File: config.mk
export PLATFORM = ihp-sg13g2
export DESIGN_NAME = pipe_skid_stage
export DESIGN_NICKNAME = d
export VERILOG_FILES = /design/src/rtl/core_pipe_pkg.sv /design/src/rtl/sat_counter.sv /design/src/rtl/pipe_skid_stage.sv
export SDC_FILE = /design/constraint.sdc
export NUM_CORES = 1
export LEC_CHECK = 0
export ABC_AREA = 1
export BUFFER_PORTS_ARGS = -buffer_cell sg13g2_buf_2
export CORE_ASPECT_RATIO = 0.5
export CORE_UTILIZATION = 51
export CTS_BUF_LIST = sg13g2_buf_4
export DETAILED_ROUTE_END_ITERATION = 6
export PLACE_DENSITY_LB_ADDON = 0.1
export SYNTH_ARGS = -nofsm -noshare
export SYNTH_HDL_FRONTEND = slang
export SYNTH_HIERARCHICAL = 1
export SYNTH_SLANG_ARGS = --single-unit
export TNS_END_PERCENT = 100
File: constraint.sdc
create_clock -name clk -period 4.15 [get_ports clk]
set_clock_uncertainty 0.2 [all_clocks]
set_input_delay 0.415 -clock clk [delete_from_list [all_inputs] [get_ports clk]]
set_output_delay 0.415 -clock clk [all_outputs]
set_load 0.02 [all_outputs]
File: src/rtl/core_pipe_pkg.sv
// Shared pipeline payload widths, id_ex field offsets and occupancy codes.
// Imported by every stage register and its helpers.
package core_pipe_pkg;

  // id_ex payload: op, fn, rs1, rs2, rd, we, mem, br, imm, tag
  localparam int ID_EX_W  = 220;
  localparam int EX_MEM_W = 64 + 64 + 5 + 1 + 1 + 8;
  localparam int MEM_WB_W = 64 + 5 + 1 + 8;

  localparam int OFF_OP  = 0;
  localparam int OFF_FN  = OFF_OP  + 8;
  localparam int OFF_RS1 = OFF_FN  + 4;
  localparam int OFF_RS2 = OFF_RS1 + 64;
  localparam int OFF_RD  = OFF_RS2 + 64;
  localparam int OFF_WE  = OFF_RD  + 5;
  localparam int OFF_MEM = OFF_WE  + 1;
  localparam int OFF_BR  = OFF_MEM + 1;
  localparam int OFF_IMM = OFF_BR  + 1;
  localparam int OFF_TAG = OFF_IMM + 64;

  localparam logic [1:0] OCC_EMPTY = 2'd0;
  localparam logic [1:0] OCC_ONE   = 2'd1;
  localparam logic [1:0] OCC_TWO   = 2'd2;

  function automatic logic [1:0] occ_of(
    input logic i_main_v,
    input logic i_skid_v
  );
    return {1'b0, i_main_v} + {1'b0, i_skid_v};
  endfunction

endpackage

File: src/rtl/sat_counter.sv
// Saturating up-counter with synchronous clear.
// Ports: clk, i_clr (sync clear), i_inc (count enable), o_cnt (value).
module sat_counter #(
  parameter int W = 16
) (
  input  logic         clk,
  input  logic         i_clr,
  input  logic         i_inc,
  output logic [W-1:0] o_cnt
);

  logic [W-1:0] r_cnt;

  always_ff @(posedge clk) begin
    if (i_clr) begin
      r_cnt <= '0;
    end else if (i_inc && (r_cnt != '1)) begin
      r_cnt <= r_cnt + W'(1);
    end
  end

  assign o_cnt = r_cnt;

endmodule

File: src/rtl/pipe_skid_stage.sv
// Pipeline stage register with 2-entry skid, flush, stall, blocked-cycle count.
// Ports: in_* upstream handshake, out_* downstream, stall_i, flush_i, count_o, stall_cnt_o.
module pipe_skid_stage
  import core_pipe_pkg::*;
#(
  parameter int DATA_W = ID_EX_W,
  parameter int CNT_W  = 16
) (
  input  logic              clk,
  input  logic              rst,
  input  logic              in_valid_i,
  output logic              in_ready_o,
  input  logic [DATA_W-1:0] in_data_i,
  output logic              out_valid_o,
  input  logic              out_ready_i,
  output logic [DATA_W-1:0] out_data_o,
  input  logic              stall_i,
  input  logic              flush_i,
  output logic [1:0]        count_o,
  output logic [CNT_W-1:0]  stall_cnt_o
);

  logic              r_main_v;
  logic              r_skid_v;
  logic [DATA_W-1:0] r_main_d;
  logic [DATA_W-1:0] r_skid_d;

  logic       w_in_ready;
  logic       w_out_valid;
  logic       w_in_fire;
  logic       w_out_fire;
  logic       w_cnt_inc;
  logic [1:0] w_occ;

  // ready looks only at registered state, never at out_ready_i
  assign w_in_ready  = !r_skid_v && !stall_i && !flush_i;
  assign w_out_valid = r_main_v && !stall_i && !flush_i;
  assign w_in_fire   = in_valid_i && w_in_ready;
  assign w_out_fire  = w_out_valid && out_ready_i;
  assign w_occ       = occ_of(r_main_v, r_skid_v);

  always_ff @(posedge clk) begin
    if (rst) begin
      r_main_v <= 1'b0;
      r_skid_v <= 1'b0;
      r_main_d <= '0;
      r_skid_d <= '0;
    end else if (flush_i) begin
      r_main_v <= 1'b0;
      r_skid_v <= 1'b0;
    end else if (!stall_i) begin
      case (w_occ)
        OCC_EMPTY: begin
          if (w_in_fire) begin
            r_main_v <= 1'b1;
            r_main_d <= in_data_i;
          end
        end
        OCC_ONE: begin
          if (w_in_fire && w_out_fire) begin
            r_main_d <= in_data_i;
          end else if (w_in_fire) begin
            r_skid_v <= 1'b1;
            r_skid_d <= in_data_i;
          end else if (w_out_fire) begin
            r_main_v <= 1'b0;
          end
        end
        OCC_TWO: begin
          // skid holds the younger payload; it moves up
          if (w_out_fire) begin
            r_main_d <= r_skid_d;
            r_skid_v <= 1'b0;
          end
        end
        default: begin
          r_main_v <= 1'b0;
          r_skid_v <= 1'b0;
        end
      endcase
    end
  end

  assign w_cnt_inc = (stall_i && !flush_i) ||
                     (r_main_v && !out_ready_i && !stall_i && !flush_i);

  sat_counter #(
    .W(CNT_W)
  ) u_cnt (
    .clk  (clk),
    .i_clr(rst),
    .i_inc(w_cnt_inc),
    .o_cnt(stall_cnt_o)
  );

  assign in_ready_o  = w_in_ready;
  assign out_valid_o = w_out_valid;
  assign out_data_o  = r_main_d;
  assign count_o     = w_occ;

endmodule

File: ihp-sg13g2_excerpts/config.mk
# Excerpt of ihp-sg13g2/config.mk
# A value set with ?= is a default, which the design's own settings replace.
export DONT_USE_CELLS += \
sg13g2_lgcp_1 \
sg13g2_sighold \
sg13g2_slgcp_1 \
sg13g2_dfrbp_2
export CORE_MARGIN ?= 17.5
export PLACE_DENSITY ?= 0.65
export MIN_ROUTING_LAYER    ?= Metal2
export MAX_ROUTING_LAYER    ?= Metal5
File: ihp-sg13g2_excerpts/tech.lef
# Excerpt of ihp-sg13g2/lef/sg13g2_tech.lef
LAYER Metal2
  TYPE ROUTING ;
  DIRECTION VERTICAL ;
  PITCH 0.48 ;
  WIDTH 0.20 ;
END Metal2
LAYER Metal3
  TYPE ROUTING ;
  DIRECTION HORIZONTAL ;
  PITCH 0.42 ;
  WIDTH 0.20 ;
END Metal3
LAYER Metal4
  TYPE ROUTING ;
  DIRECTION VERTICAL ;
  PITCH 0.48 ;
  WIDTH 0.20 ;
END Metal4
LAYER Metal5
  TYPE ROUTING ;
  DIRECTION HORIZONTAL ;
  PITCH 0.42 ;
  WIDTH 0.20 ;
END Metal5
# Excerpt of ihp-sg13g2/lef/sg13g2_stdcell.lef
SITE CoreSite
  CLASS CORE ;
  SIZE 0.48 BY 3.78 ;
END CoreSite
File: ihp-sg13g2_excerpts/setRC.tcl
# Excerpt of ihp-sg13g2/setRC.tcl
# kohm/um and pF/um, for estimates until the routed wires are extracted.
set_layer_rc -layer Metal2 -resistance 2.53519E-03 -capacitance 1.69121E-04
set_layer_rc -layer Metal3 -resistance 1.54329E-03 -capacitance 1.82832E-04
set_layer_rc -layer Metal4 -resistance 6.31424E-04 -capacitance 1.66454E-04
set_layer_rc -layer Metal5 -resistance 6.84051E-04 -capacitance 8.57431E-05
set_wire_rc -signal -resistance 2.07259E-03 -capacitance 1.73072E-04
set_wire_rc -clock -resistance 2.48603E-03 -capacitance 1.44812E-04
File: ihp-sg13g2_excerpts/cells.lib
/* Parts of the Liberty data used for synthesis and timing (excerpt, values as in the source). It
   holds, for a selection of cell families, the type with the most total area after synthesis. It
   also covers part of the worst setup path after synthesis. Some of that path's arcs have their
   delay table, with only the index points near the path's slews and loads. Everything else is left
   out. */
/* ihp-sg13g2/lib/sg13g2_stdcell_typ_1p20V_25C.lib */
library (sg13g2_stdcell_typ_1p20V_25C) {
  delay_model : table_lookup;
  capacitive_load_unit (1,pf);
  leakage_power_unit : "1pW";
  time_unit : "1ns";
  voltage_unit : "1V";
  input_threshold_pct_fall : 50;
  input_threshold_pct_rise : 50;
  nom_temperature : 25;
  nom_voltage : 1.2;
  output_threshold_pct_fall : 50;
  output_threshold_pct_rise : 50;
  slew_lower_threshold_pct_fall : 20;
  slew_lower_threshold_pct_rise : 20;
  slew_upper_threshold_pct_fall : 80;
  slew_upper_threshold_pct_rise : 80;
  operating_conditions (sg13g2_stdcell_typ_1p20V_25C) {
    process : 1;
    temperature : 25;
    voltage : 1.2;
  }
  lu_table_template (TIMING_DELAY_7x7ds1) {
    variable_1 : input_net_transition;
    variable_2 : total_output_net_capacitance;
  }
  cell (sg13g2_a21oi_1) {
    area : 9.072;
    cell_leakage_power : 114.477;
    pin (Y) {
      direction : "output";
      function : "!((A1*A2)+B1)";
      max_capacitance : 0.3;
    }
    pin (A1) {
      direction : "input";
      capacitance : 0.00301392;
    }
    pin (A2) {
      direction : "input";
      capacitance : 0.00304949;
    }
    pin (B1) {
      direction : "input";
      capacitance : 0.00287829;
    }
  }
  cell (sg13g2_buf_16) {
    area : 45.36;
    cell_leakage_power : 1385.39;
    pin (X) {
      direction : "output";
      function : "A";
      max_capacitance : 4.8;
    }
    pin (A) {
      direction : "input";
      capacitance : 0.0170499;
    }
  }
  cell (sg13g2_buf_4) {
    area : 14.5152;
    pin (X) {
      direction : "output";
      function : "A";
      max_capacitance : 1.2;
      timing () {
        related_pin : "A";
        timing_sense : positive_unate;
        timing_type : combinational;
        cell_fall (TIMING_DELAY_7x7ds1) {
          index_1 ("0.0186, 0.0966, 0.174");
          index_2 ("0.001, 0.0936, 0.156");
          values ( \
            "0.0624446, 0.126646, 0.162059", \
            "0.0998451, 0.165055, 0.200625", \
            "0.124525, 0.191821, 0.227359" \
          );
        }
      }
    }
    pin (A) {
      direction : "input";
      capacitance : 0.00370215;
    }
  }
  cell (sg13g2_buf_8) {
    area : 23.5872;
    pin (X) {
      direction : "output";
      function : "A";
      max_capacitance : 2.4;
      timing () {
        related_pin : "A";
        timing_sense : positive_unate;
        timing_type : combinational;
        cell_fall (TIMING_DELAY_7x7ds1) {
          index_1 ("0.0186, 0.0966");
          index_2 ("0.001, 0.1872");
          values ( \
            "0.0630408, 0.128584", \
            "0.100198, 0.166951" \
          );
        }
      }
    }
    pin (A) {
      direction : "input";
      capacitance : 0.00856578;
    }
  }
  cell (sg13g2_dfrbpq_1) {
    area : 48.9888;
    cell_leakage_power : 510.516;
    pin (Q) {
      direction : "output";
      function : "IQ";
      max_capacitance : 0.3;
      timing () {
        related_pin : "CLK";
        timing_sense : non_unate;
        timing_type : rising_edge;
        cell_rise (TIMING_DELAY_7x7ds1) {
          index_1 ("0.0186, 0.0966");
          index_2 ("0.0234, 0.039");
          values ( \
            "0.221556, 0.264872", \
            "0.259702, 0.303134" \
          );
        }
      }
    }
    pin (CLK) {
      direction : "input";
      capacitance : 0.00276968;
    }
    pin (D) {
      direction : "input";
      capacitance : 0.00141962;
    }
    pin (RESET_B) {
      direction : "input";
      capacitance : 0.00508666;
    }
    ff (IQ,IQN) {
      clear : "RESET_B'";
      clocked_on : "CLK";
      next_state : "D";
    }
  }
  cell (sg13g2_nand2_1) {
    area : 7.2576;
    pin (Y) {
      direction : "output";
      function : "!(A*B)";
      max_capacitance : 0.3;
      timing () {
        related_pin : "A";
        timing_sense : negative_unate;
        timing_type : combinational;
        cell_fall (TIMING_DELAY_7x7ds1) {
          index_1 ("0.0186, 0.0966");
          index_2 ("0.001, 0.0234");
          values ( \
            "0.0301493, 0.124142", \
            "0.0529312, 0.165599" \
          );
        }
      }
    }
    pin (A) {
      direction : "input";
      capacitance : 0.00288593;
    }
    pin (B) {
      direction : "input";
      capacitance : 0.00297812;
    }
  }
  cell (sg13g2_nand3_1) {
    area : 9.072;
    pin (Y) {
      direction : "output";
      function : "!(A*B*C)";
      max_capacitance : 0.3;
      timing () {
        related_pin : "A";
        timing_sense : negative_unate;
        timing_type : combinational;
        cell_rise (TIMING_DELAY_7x7ds1) {
          index_1 ("0.0186, 0.0966, 0.174");
          index_2 ("0.001, 0.0234");
          values ( \
            "0.0256186, 0.0893872", \
            "0.0492942, 0.132368", \
            "0.0610425, 0.166523" \
          );
        }
      }
    }
    pin (A) {
      direction : "input";
      capacitance : 0.00287977;
    }
    pin (B) {
      direction : "input";
      capacitance : 0.00300949;
    }
    pin (C) {
      direction : "input";
      capacitance : 0.00297917;
    }
  }
  cell (sg13g2_nand4_1) {
    area : 10.8864;
    pin (Y) {
      direction : "output";
      function : "!(A*B*C*D)";
      max_capacitance : 0.3;
      timing () {
        related_pin : "A";
        timing_sense : negative_unate;
        timing_type : combinational;
        cell_fall (TIMING_DELAY_7x7ds1) {
          index_1 ("0.0186, 0.0966");
          index_2 ("0.001, 0.0234");
          values ( \
            "0.0571422, 0.23621", \
            "0.0832838, 0.269501" \
          );
        }
      }
    }
    pin (A) {
      direction : "input";
      capacitance : 0.00287103;
    }
    pin (B) {
      direction : "input";
      capacitance : 0.00301034;
    }
    pin (C) {
      direction : "input";
      capacitance : 0.00302907;
    }
    pin (D) {
      direction : "input";
      capacitance : 0.00299934;
    }
  }
  cell (sg13g2_nor2_2) {
    area : 10.8864;
    cell_leakage_power : 165.861;
    pin (Y) {
      direction : "output";
      function : "!(A+B)";
      max_capacitance : 0.3;
    }
    pin (A) {
      direction : "input";
      capacitance : 0.00580332;
    }
    pin (B) {
      direction : "input";
      capacitance : 0.00560432;
    }
  }
  cell (sg13g2_nor3_2) {
    area : 16.3296;
    pin (Y) {
      direction : "output";
      function : "!(A+B+C)";
      max_capacitance : 0.6;
      timing () {
        related_pin : "C";
        timing_sense : negative_unate;
        timing_type : combinational;
        cell_rise (TIMING_DELAY_7x7ds1) {
          index_1 ("0.0186, 0.0966, 0.174");
          index_2 ("0.001, 0.0468");
          values ( \
            "0.0462979, 0.253526", \
            "0.0695274, 0.282839", \
            "0.0837911, 0.313448" \
          );
        }
      }
    }
    pin (A) {
      direction : "input";
      capacitance : 0.00575969;
    }
    pin (B) {
      direction : "input";
      capacitance : 0.0057518;
    }
    pin (C) {
      direction : "input";
      capacitance : 0.00557185;
    }
  }
  cell (sg13g2_o21ai_1) {
    area : 9.072;
    cell_leakage_power : 126.64;
    pin (Y) {
      direction : "output";
      function : "!((A1+A2)*B1)";
      max_capacitance : 0.3;
    }
    pin (A1) {
      direction : "input";
      capacitance : 0.00337155;
    }
    pin (A2) {
      direction : "input";
      capacitance : 0.0033406;
    }
    pin (B1) {
      direction : "input";
      capacitance : 0.00320963;
    }
  }
}
=== Word level (Yosys, flattened, before mapping) ===
Index checks and enable logic that the tools add are counted.

* Bits in registers: 458
* Latch bits: 0
* Bits in writable memories: 0
* Memory bits (read-only): 0
* Word-level logic and storage cells: 57
* Memories: 0

* Add/subtract/negate cells: 2
* $mul: 0
* Div/mod/pow operators: 0
* Order comparisons: 0
* Equal/unequal tests: 10
* Shifts and indexed selects: 0
* Multiplexer cells: 11
* Bitwise logic cells: 5
* Reduce and logical (&&, ||, !) cells: 24

{| class="wikitable"
|+ Operators with widths
! kind !! count
|-
| two-way mux 220 bit || 3
|-
| one-hot mux 220 bit (3 select lines) || 1
|-
| adder 16 x 1 -> 16 bit, second input constant || 1
|-
| != test 16 bit, second input constant || 1
|-
| != test 2 bit, second input constant || 7
|-
| logical AND 1 bit || 12
|-
| AND reduction 6 bit || 2
|-
| AND reduction 5 bit || 2
|-
| one-hot mux 1 bit (3 select lines) || 2
|-
| two-way mux 1 bit || 5
|-
| inverter 1 bit || 5
|-
| logical NOT 1 bit || 4
|-
| nonzero test 3 bit || 1
|-
| adder 1 x 1 -> 2 bit || 1
|-
| == test 2 x 1 -> 1 bit, second input constant || 1
|-
| == test 2 bit, second input constant || 1
|-
| logical NOT 2 bit || 1
|-
| OR reduction 2 bit || 1
|-
| logical OR 1 bit || 1
|}

=== Logic depth before layout (Yosys ltp) ===
* Depth in word-level cells: 8
* Depth in mapped cells: 12
* Gate-level depth less buffers: 11

=== By module ===
The synthesis kept the hierarchy.

{| class="wikitable"
|+ By module, submodules not included
! module !! instances !! cells each !! area an instance (µm²) !! seq. area each (µm²)
|-
| pipe_skid_stage || 1 || 2435 || 42380.8 || 21653.0
|-
| sat_counter || 1 || 116 || 1654.7 || 783.8
|}

=== Least setup slack after synthesis ===
OpenSTA, ideal clock, no wires.

* Path type: register to register
* From: register u_cnt.r_cnt[0], in the netlist u_cnt/o_cnt[0]
* To: register u_cnt.r_cnt[0], in the netlist u_cnt/o_cnt[0]
* Data arrival time: 1.327 ns
* Path slack: 2.503 ns
* Cell stages (with the launch flop): 13
* Path buffers: 2
* Clock period less this slack: 1.647 ns
* Path through: dfrbpq_1 nand2_2 nor3_2 nand4_1 nor3_2 nand3_1 nor3_2 nand3_1 buf_4 buf_8 nand3_1 nand2_1 nor2_1

* Word-level cells in the longest chain between the ends: 2

{| class="wikitable"
|+ Ends and longest elaborated chain
! element !! line !! text
|-
| start, declared || sat_counter.sv:12 || <nowiki>logic [W-1:0] r_cnt;</nowiki>
|-
| start signal, assigned || sat_counter.sv:18 || <nowiki>r_cnt <= r_cnt + W'(1);</nowiki>
|-
| branches (longest 2 deep; another with adder 16 x 1 -> 16 bit) || n/a ||
|}

Several ways; the timed one is not identified.
A chain may end at the register's enable or synchronous reset.

=== Final worst setup path ===
* From: register r_main_v
* To: register r_main_d[135], in the netlist out_data_o[135]

* Word-level cells in the longest chain between the ends: 6

{| class="wikitable"
|+ Ends and longest elaborated chain
! element !! line !! text
|-
| start, declared || pipe_skid_stage.sv:23 || <nowiki>logic r_main_v;</nowiki>
|-
| start signal, assigned || pipe_skid_stage.sv:44 || <nowiki>r_main_v <= 1'b0;</nowiki>
|-
| start signal, assigned || pipe_skid_stage.sv:49 || <nowiki>r_main_v <= 1'b0;</nowiki>
|-
| start signal, assigned || pipe_skid_stage.sv:55 || <nowiki>r_main_v <= 1'b1;</nowiki>
|-
| branches (longest 6 deep; another with adder 1 x 1 -> 2 bit) || n/a ||
|-
| end signal, assigned || pipe_skid_stage.sv:56 || <nowiki>r_main_d <= in_data_i;</nowiki>
|-
| end signal, assigned || pipe_skid_stage.sv:61 || <nowiki>r_main_d <= in_data_i;</nowiki>
|-
| end signal, assigned || pipe_skid_stage.sv:72 || <nowiki>r_main_d <= r_skid_d;</nowiki>
|-
| end, declared || pipe_skid_stage.sv:25 || <nowiki>logic [DATA_W-1:0] r_main_d;</nowiki>
|}

Several ways; the timed one is not identified.

=== Use of the excerpt's cells after synthesis ===
{| class="wikitable"
|+ Cells by type
! cell type !! count !! area of all instances (µm²)
|-
| dfrbpq_1 || 458 || 22436.9
|-
| a21oi_1 || 458 || 4155.0
|-
| nor2_2 || 381 || 4147.7
|-
| o21ai_1 || 223 || 2023.1
|-
| buf_16 || 44 || 1995.8
|-
| buf_8 || 32 || 754.8
|-
| buf_4 || 30 || 435.5
|-
| nand2_1 || 28 || 203.2
|-
| nand3_1 || 13 || 117.9
|-
| nor3_2 || 3 || 49.0
|-
| nand4_1 || 2 || 21.8
|-
| types not in the excerpt (15) || 879 || 7694.9
|-
| all cells || 2551 || 44035.5
|}

=== Cell delays on the worst setup path before layout ===
OpenSTA, ideal clock, no wires.

* Path type: register to register
* Launch clock arrival: 0.0000 ns

{| class="wikitable"
|+ Arc by arc
! cell type !! arc !! transitions !! slew at the input (ns) !! output load (pF) !! arc delay (ns) !! arrival at the output (ns)
|-
| dfrbpq_1 || CLK->Q || rise->rise || 0.0000 || 0.0340 || 0.2419 || 0.2419
|-
| nand2_2 || A->Y || rise->fall || 0.1456 || 0.0113 || 0.0868 || 0.3287
|-
| nor3_2 || C->Y || fall->rise || 0.0662 || 0.0058 || 0.0827 || 0.4114
|-
| nand4_1 || A->Y || rise->fall || 0.0798 || 0.0082 || 0.1372 || 0.5486
|-
| nor3_2 || C->Y || fall->rise || 0.1353 || 0.0112 || 0.1261 || 0.6747
|-
| nand3_1 || A->Y || rise->fall || 0.1211 || 0.0133 || 0.1590 || 0.8337
|-
| nor3_2 || C->Y || fall->rise || 0.1432 || 0.0059 || 0.1020 || 0.9357
|-
| nand3_1 || A->Y || rise->fall || 0.0919 || 0.0036 || 0.0846 || 1.0203
|-
| buf_4 || A->X || fall->fall || 0.0663 || 0.0253 || 0.1023 || 1.1226
|-
| buf_8 || A->X || fall->fall || 0.0355 || 0.0290 || 0.0810 || 1.2036
|-
| nand3_1 || A->Y || fall->rise || 0.0270 || 0.0029 || 0.0338 || 1.2374
|-
| nand2_1 || A->Y || rise->fall || 0.0469 || 0.0028 || 0.0467 || 1.2842
|-
| nor2_1 || B->Y || fall->rise || 0.0343 || 0.0014 || 0.0425 || 1.3267
|}

* Data arrival time: 1.3267 ns
* Required time: 3.8297 ns
* Path slack: 2.5031 ns

==> out/metrics.yaml <==
routed-wl-metal4_um: 2960
routedWlPerCell_um: 23.0
tns_ns: 0
synth_area_um2: 44000
ant_nets: 0
hold_class: "primary input to flip-flop"
max_slew_margin_pct: 80.5
gp_congestion: 0.515
pin_count: 466
worstMarginPinSlew_ns: 0.490
drive_above_1_share_pct: 30.2
routed_wirelength_um: 90400
critPathMaxStageDelay_ns: 0.25
dr.pass1.iters: 5
instances_no_fill: 3934
antenna_found_initial: 1
grt_pass1_vias: 20800
period_share_pct: 58.5
tapCellCount: 0
clk_latency_ns: 0.46
cts.clk_slew.worst_paths_ns: 0.05
total_power_uw: 8800
area_growth_pct: 25.1
yosysSeqAreaShare_pct: 51.0
multi_input_area_um2: 16300
rsz0062_at_grt: "no"
diodes: 0
core-area_um2: 84800
synth.distinct_cells: 26
metal2_length_um: 54500
drv_fanout: 1
power.density_nw_per_um2: 160
cp_common_cell: "buf_1"
p_leak_uw: 2.18
top_layer: "Metal5"
groute.usage.overall_pct: 10.5
synth_top_area_share_pct: 51.0
cp_cell_sequence: "nand2_1, buf_1, buf_1, buf_1, buf_1, buf_1, buf_1, buf_1, buf_1, buf_1, nor2_1, a21oi_1, nor2_2, a21oi_2, nor2_2"
synthFlopType: "dfrbpq_1"
critPathMaxFanout: 8
setup.worst_path.start_class: "flip-flop"
synthTopCellsByArea: "dfrbpq_1 (51%), a21oi_1 (9.4%), nor2_2 (9.4%)"
fin_util_pct: 65.0
place_area_um2: 49800
crit_type: "flip-flop to flip-flop"
cts_resized: 0
dpl.cell_count: 3567
fmax_mhz: 412
yosys_warnings: 4
nFillCells: 4323
htree_levels: 4
drc: 0
register_area_um2: 22400
finalSetupViolCount: 0
post-route-min-period_ns: 2.43
die_area_um2: 109000
crit_family: "buffers and inverters"
synthCells: 2551
ys_top_cells_by_count: "a21oi_1 (458), dfrbpq_1 (458), nor2_2 (381)"
hold_viol_final: 0
drv_cap: 0
grt_max_degree: 17
synth-seq-cells: 458
dpl.hpwl_um: 70400
fin_nets: 4108
cts_tree: "done"
violations: "max-fanout violations"
start_util_pct: 52.0
status: "finished, violations left"
wl_metal3_um: 32900
grt-ovfl-total: 0
yosys.area.top_type: "dfrbpq_1"
die_y_um: 243
clock-sinks: 458
vdd_ir_drop_max_v: 0.00413
cts_made_buffers: 90
clock_path_buffers: 3
viasPerCell: 5.09
numPortBuffers: 465
vias: 20000
critPathRequiredTime_ns: 4.28
critPathBufInv: 9
cts_root_buffer: "buf_4"
rows: 54
slew_viol_final: 0
die_w_um: 451
arrival_ns: 2.56
first_iter_violations: 1216
slowest_stage: "dfrbpq_1"
syn_avg_cell_area_um2: 17.3
final_area_um2: 55100
cp-end-kind: "flip-flop"
grt_pass1_wl_um: 140000
-- flip-flops by register name, indices dropped and copies added, names as in the netlist --
name and flops:
r_skid_v 1, r_skid_d 220, out_data_o 220, u_cnt/o_cnt 16, r_main_v 1
-- routing by layer --
metal   vias up  GRT usage, %
Metal1    10900             -
Metal2     8746          29.0
Metal3      339          14.2
Metal4        5         0.519
Metal5        -             0
-- cell usage in the layout (no fill, tap or decap), types with 4 or more instances in the layout --
cell type	n
nor2_1	294
nand2_2	4
o21ai_1	223
tiehi	458
buf_4	97
nand3_1	13
a21oi_1	458
xnor2_1	4
nor2_2	381
dfrbpq_1	458
a21oi_2	220
dlygate4sd3_1	223
inv_2	13
nor2b_1	4
nand2b_1	4
inv_1	276
nand2_1	28
buf_1	294
buf_2	468
-- logic make-up (layout without fill, tap and decap cells) --
kind of cell,Yosys count,after routing,share of synthesized area [%]
AO/OA/AOI/OAI,901,901,21.3
AND/OR/NAND/NOR,738,738,15.5
flip-flops,458,458,51.0
buffers and inverters,447,1374,12.0
XOR/XNOR,5,5,0.165
other,2,458,0.0330
-- worst min-delay path: cells and delay by family --
family | cells | cell delay [ns]
buffers and inverters | 2 | 0.11
AO/OA/AOI/OAI | 2 | 0.15
-- path summary, 6_finish.rpt --
kind | start | endpoint | slack (ns) | cells past startpoint
setup reg to reg | r_main_v | out_data_o[135] | 1.72 | 15
setup / recovery | r_main_v | out_data_o[135] | 1.72 | 15
hold / removal | out_ready_i | r_main_v | 0.05 | 4
hold reg to reg | r_skid_d[191] | r_skid_d[191] | 0.09 | 2
-- power by group --
part / internal (uW) / switching [uW]
registers: 6040 / 35.6
logic: 305 / 395
clock network: 903 / 1110
total: 7250 / 1540
-- layout make-up --
type / count / share of cell area (%)
Inverter: 245 / 2.43
Clock buffer: 97 / 2.56
Tie cell: 458 / 6.03
Clock inverter: 47 / 0.527
Multi-Input combinational cell: 1644 / 29.6
Timing Repair Buffer: 985 / 18.2
Sequential cell: 458 / 40.7
-- timing repair --
| action | CTS | global route |
|---|---|---|
| hold endpoints to repair | 282 | 0 |
| hold buffers | 223 | 0 |
| setup buffers | 0 | 0 |
-- per-stage QoR --
| step | hold WS [ns] | setup slack [ns] |
|---|---|---|
| after CTS | 0.0102 | 1.71 |
| after detailed placement | 0.0820 | 1.69 |
| after floorplan | 0.0693 | 2.50 |
| after global placement | 0.0790 | 1.74 |
| after global routing | 0.0143 | 1.46 |
| final | 0.0539 | 1.72 |
Note: power is estimated with default switching activity, not from simulation.
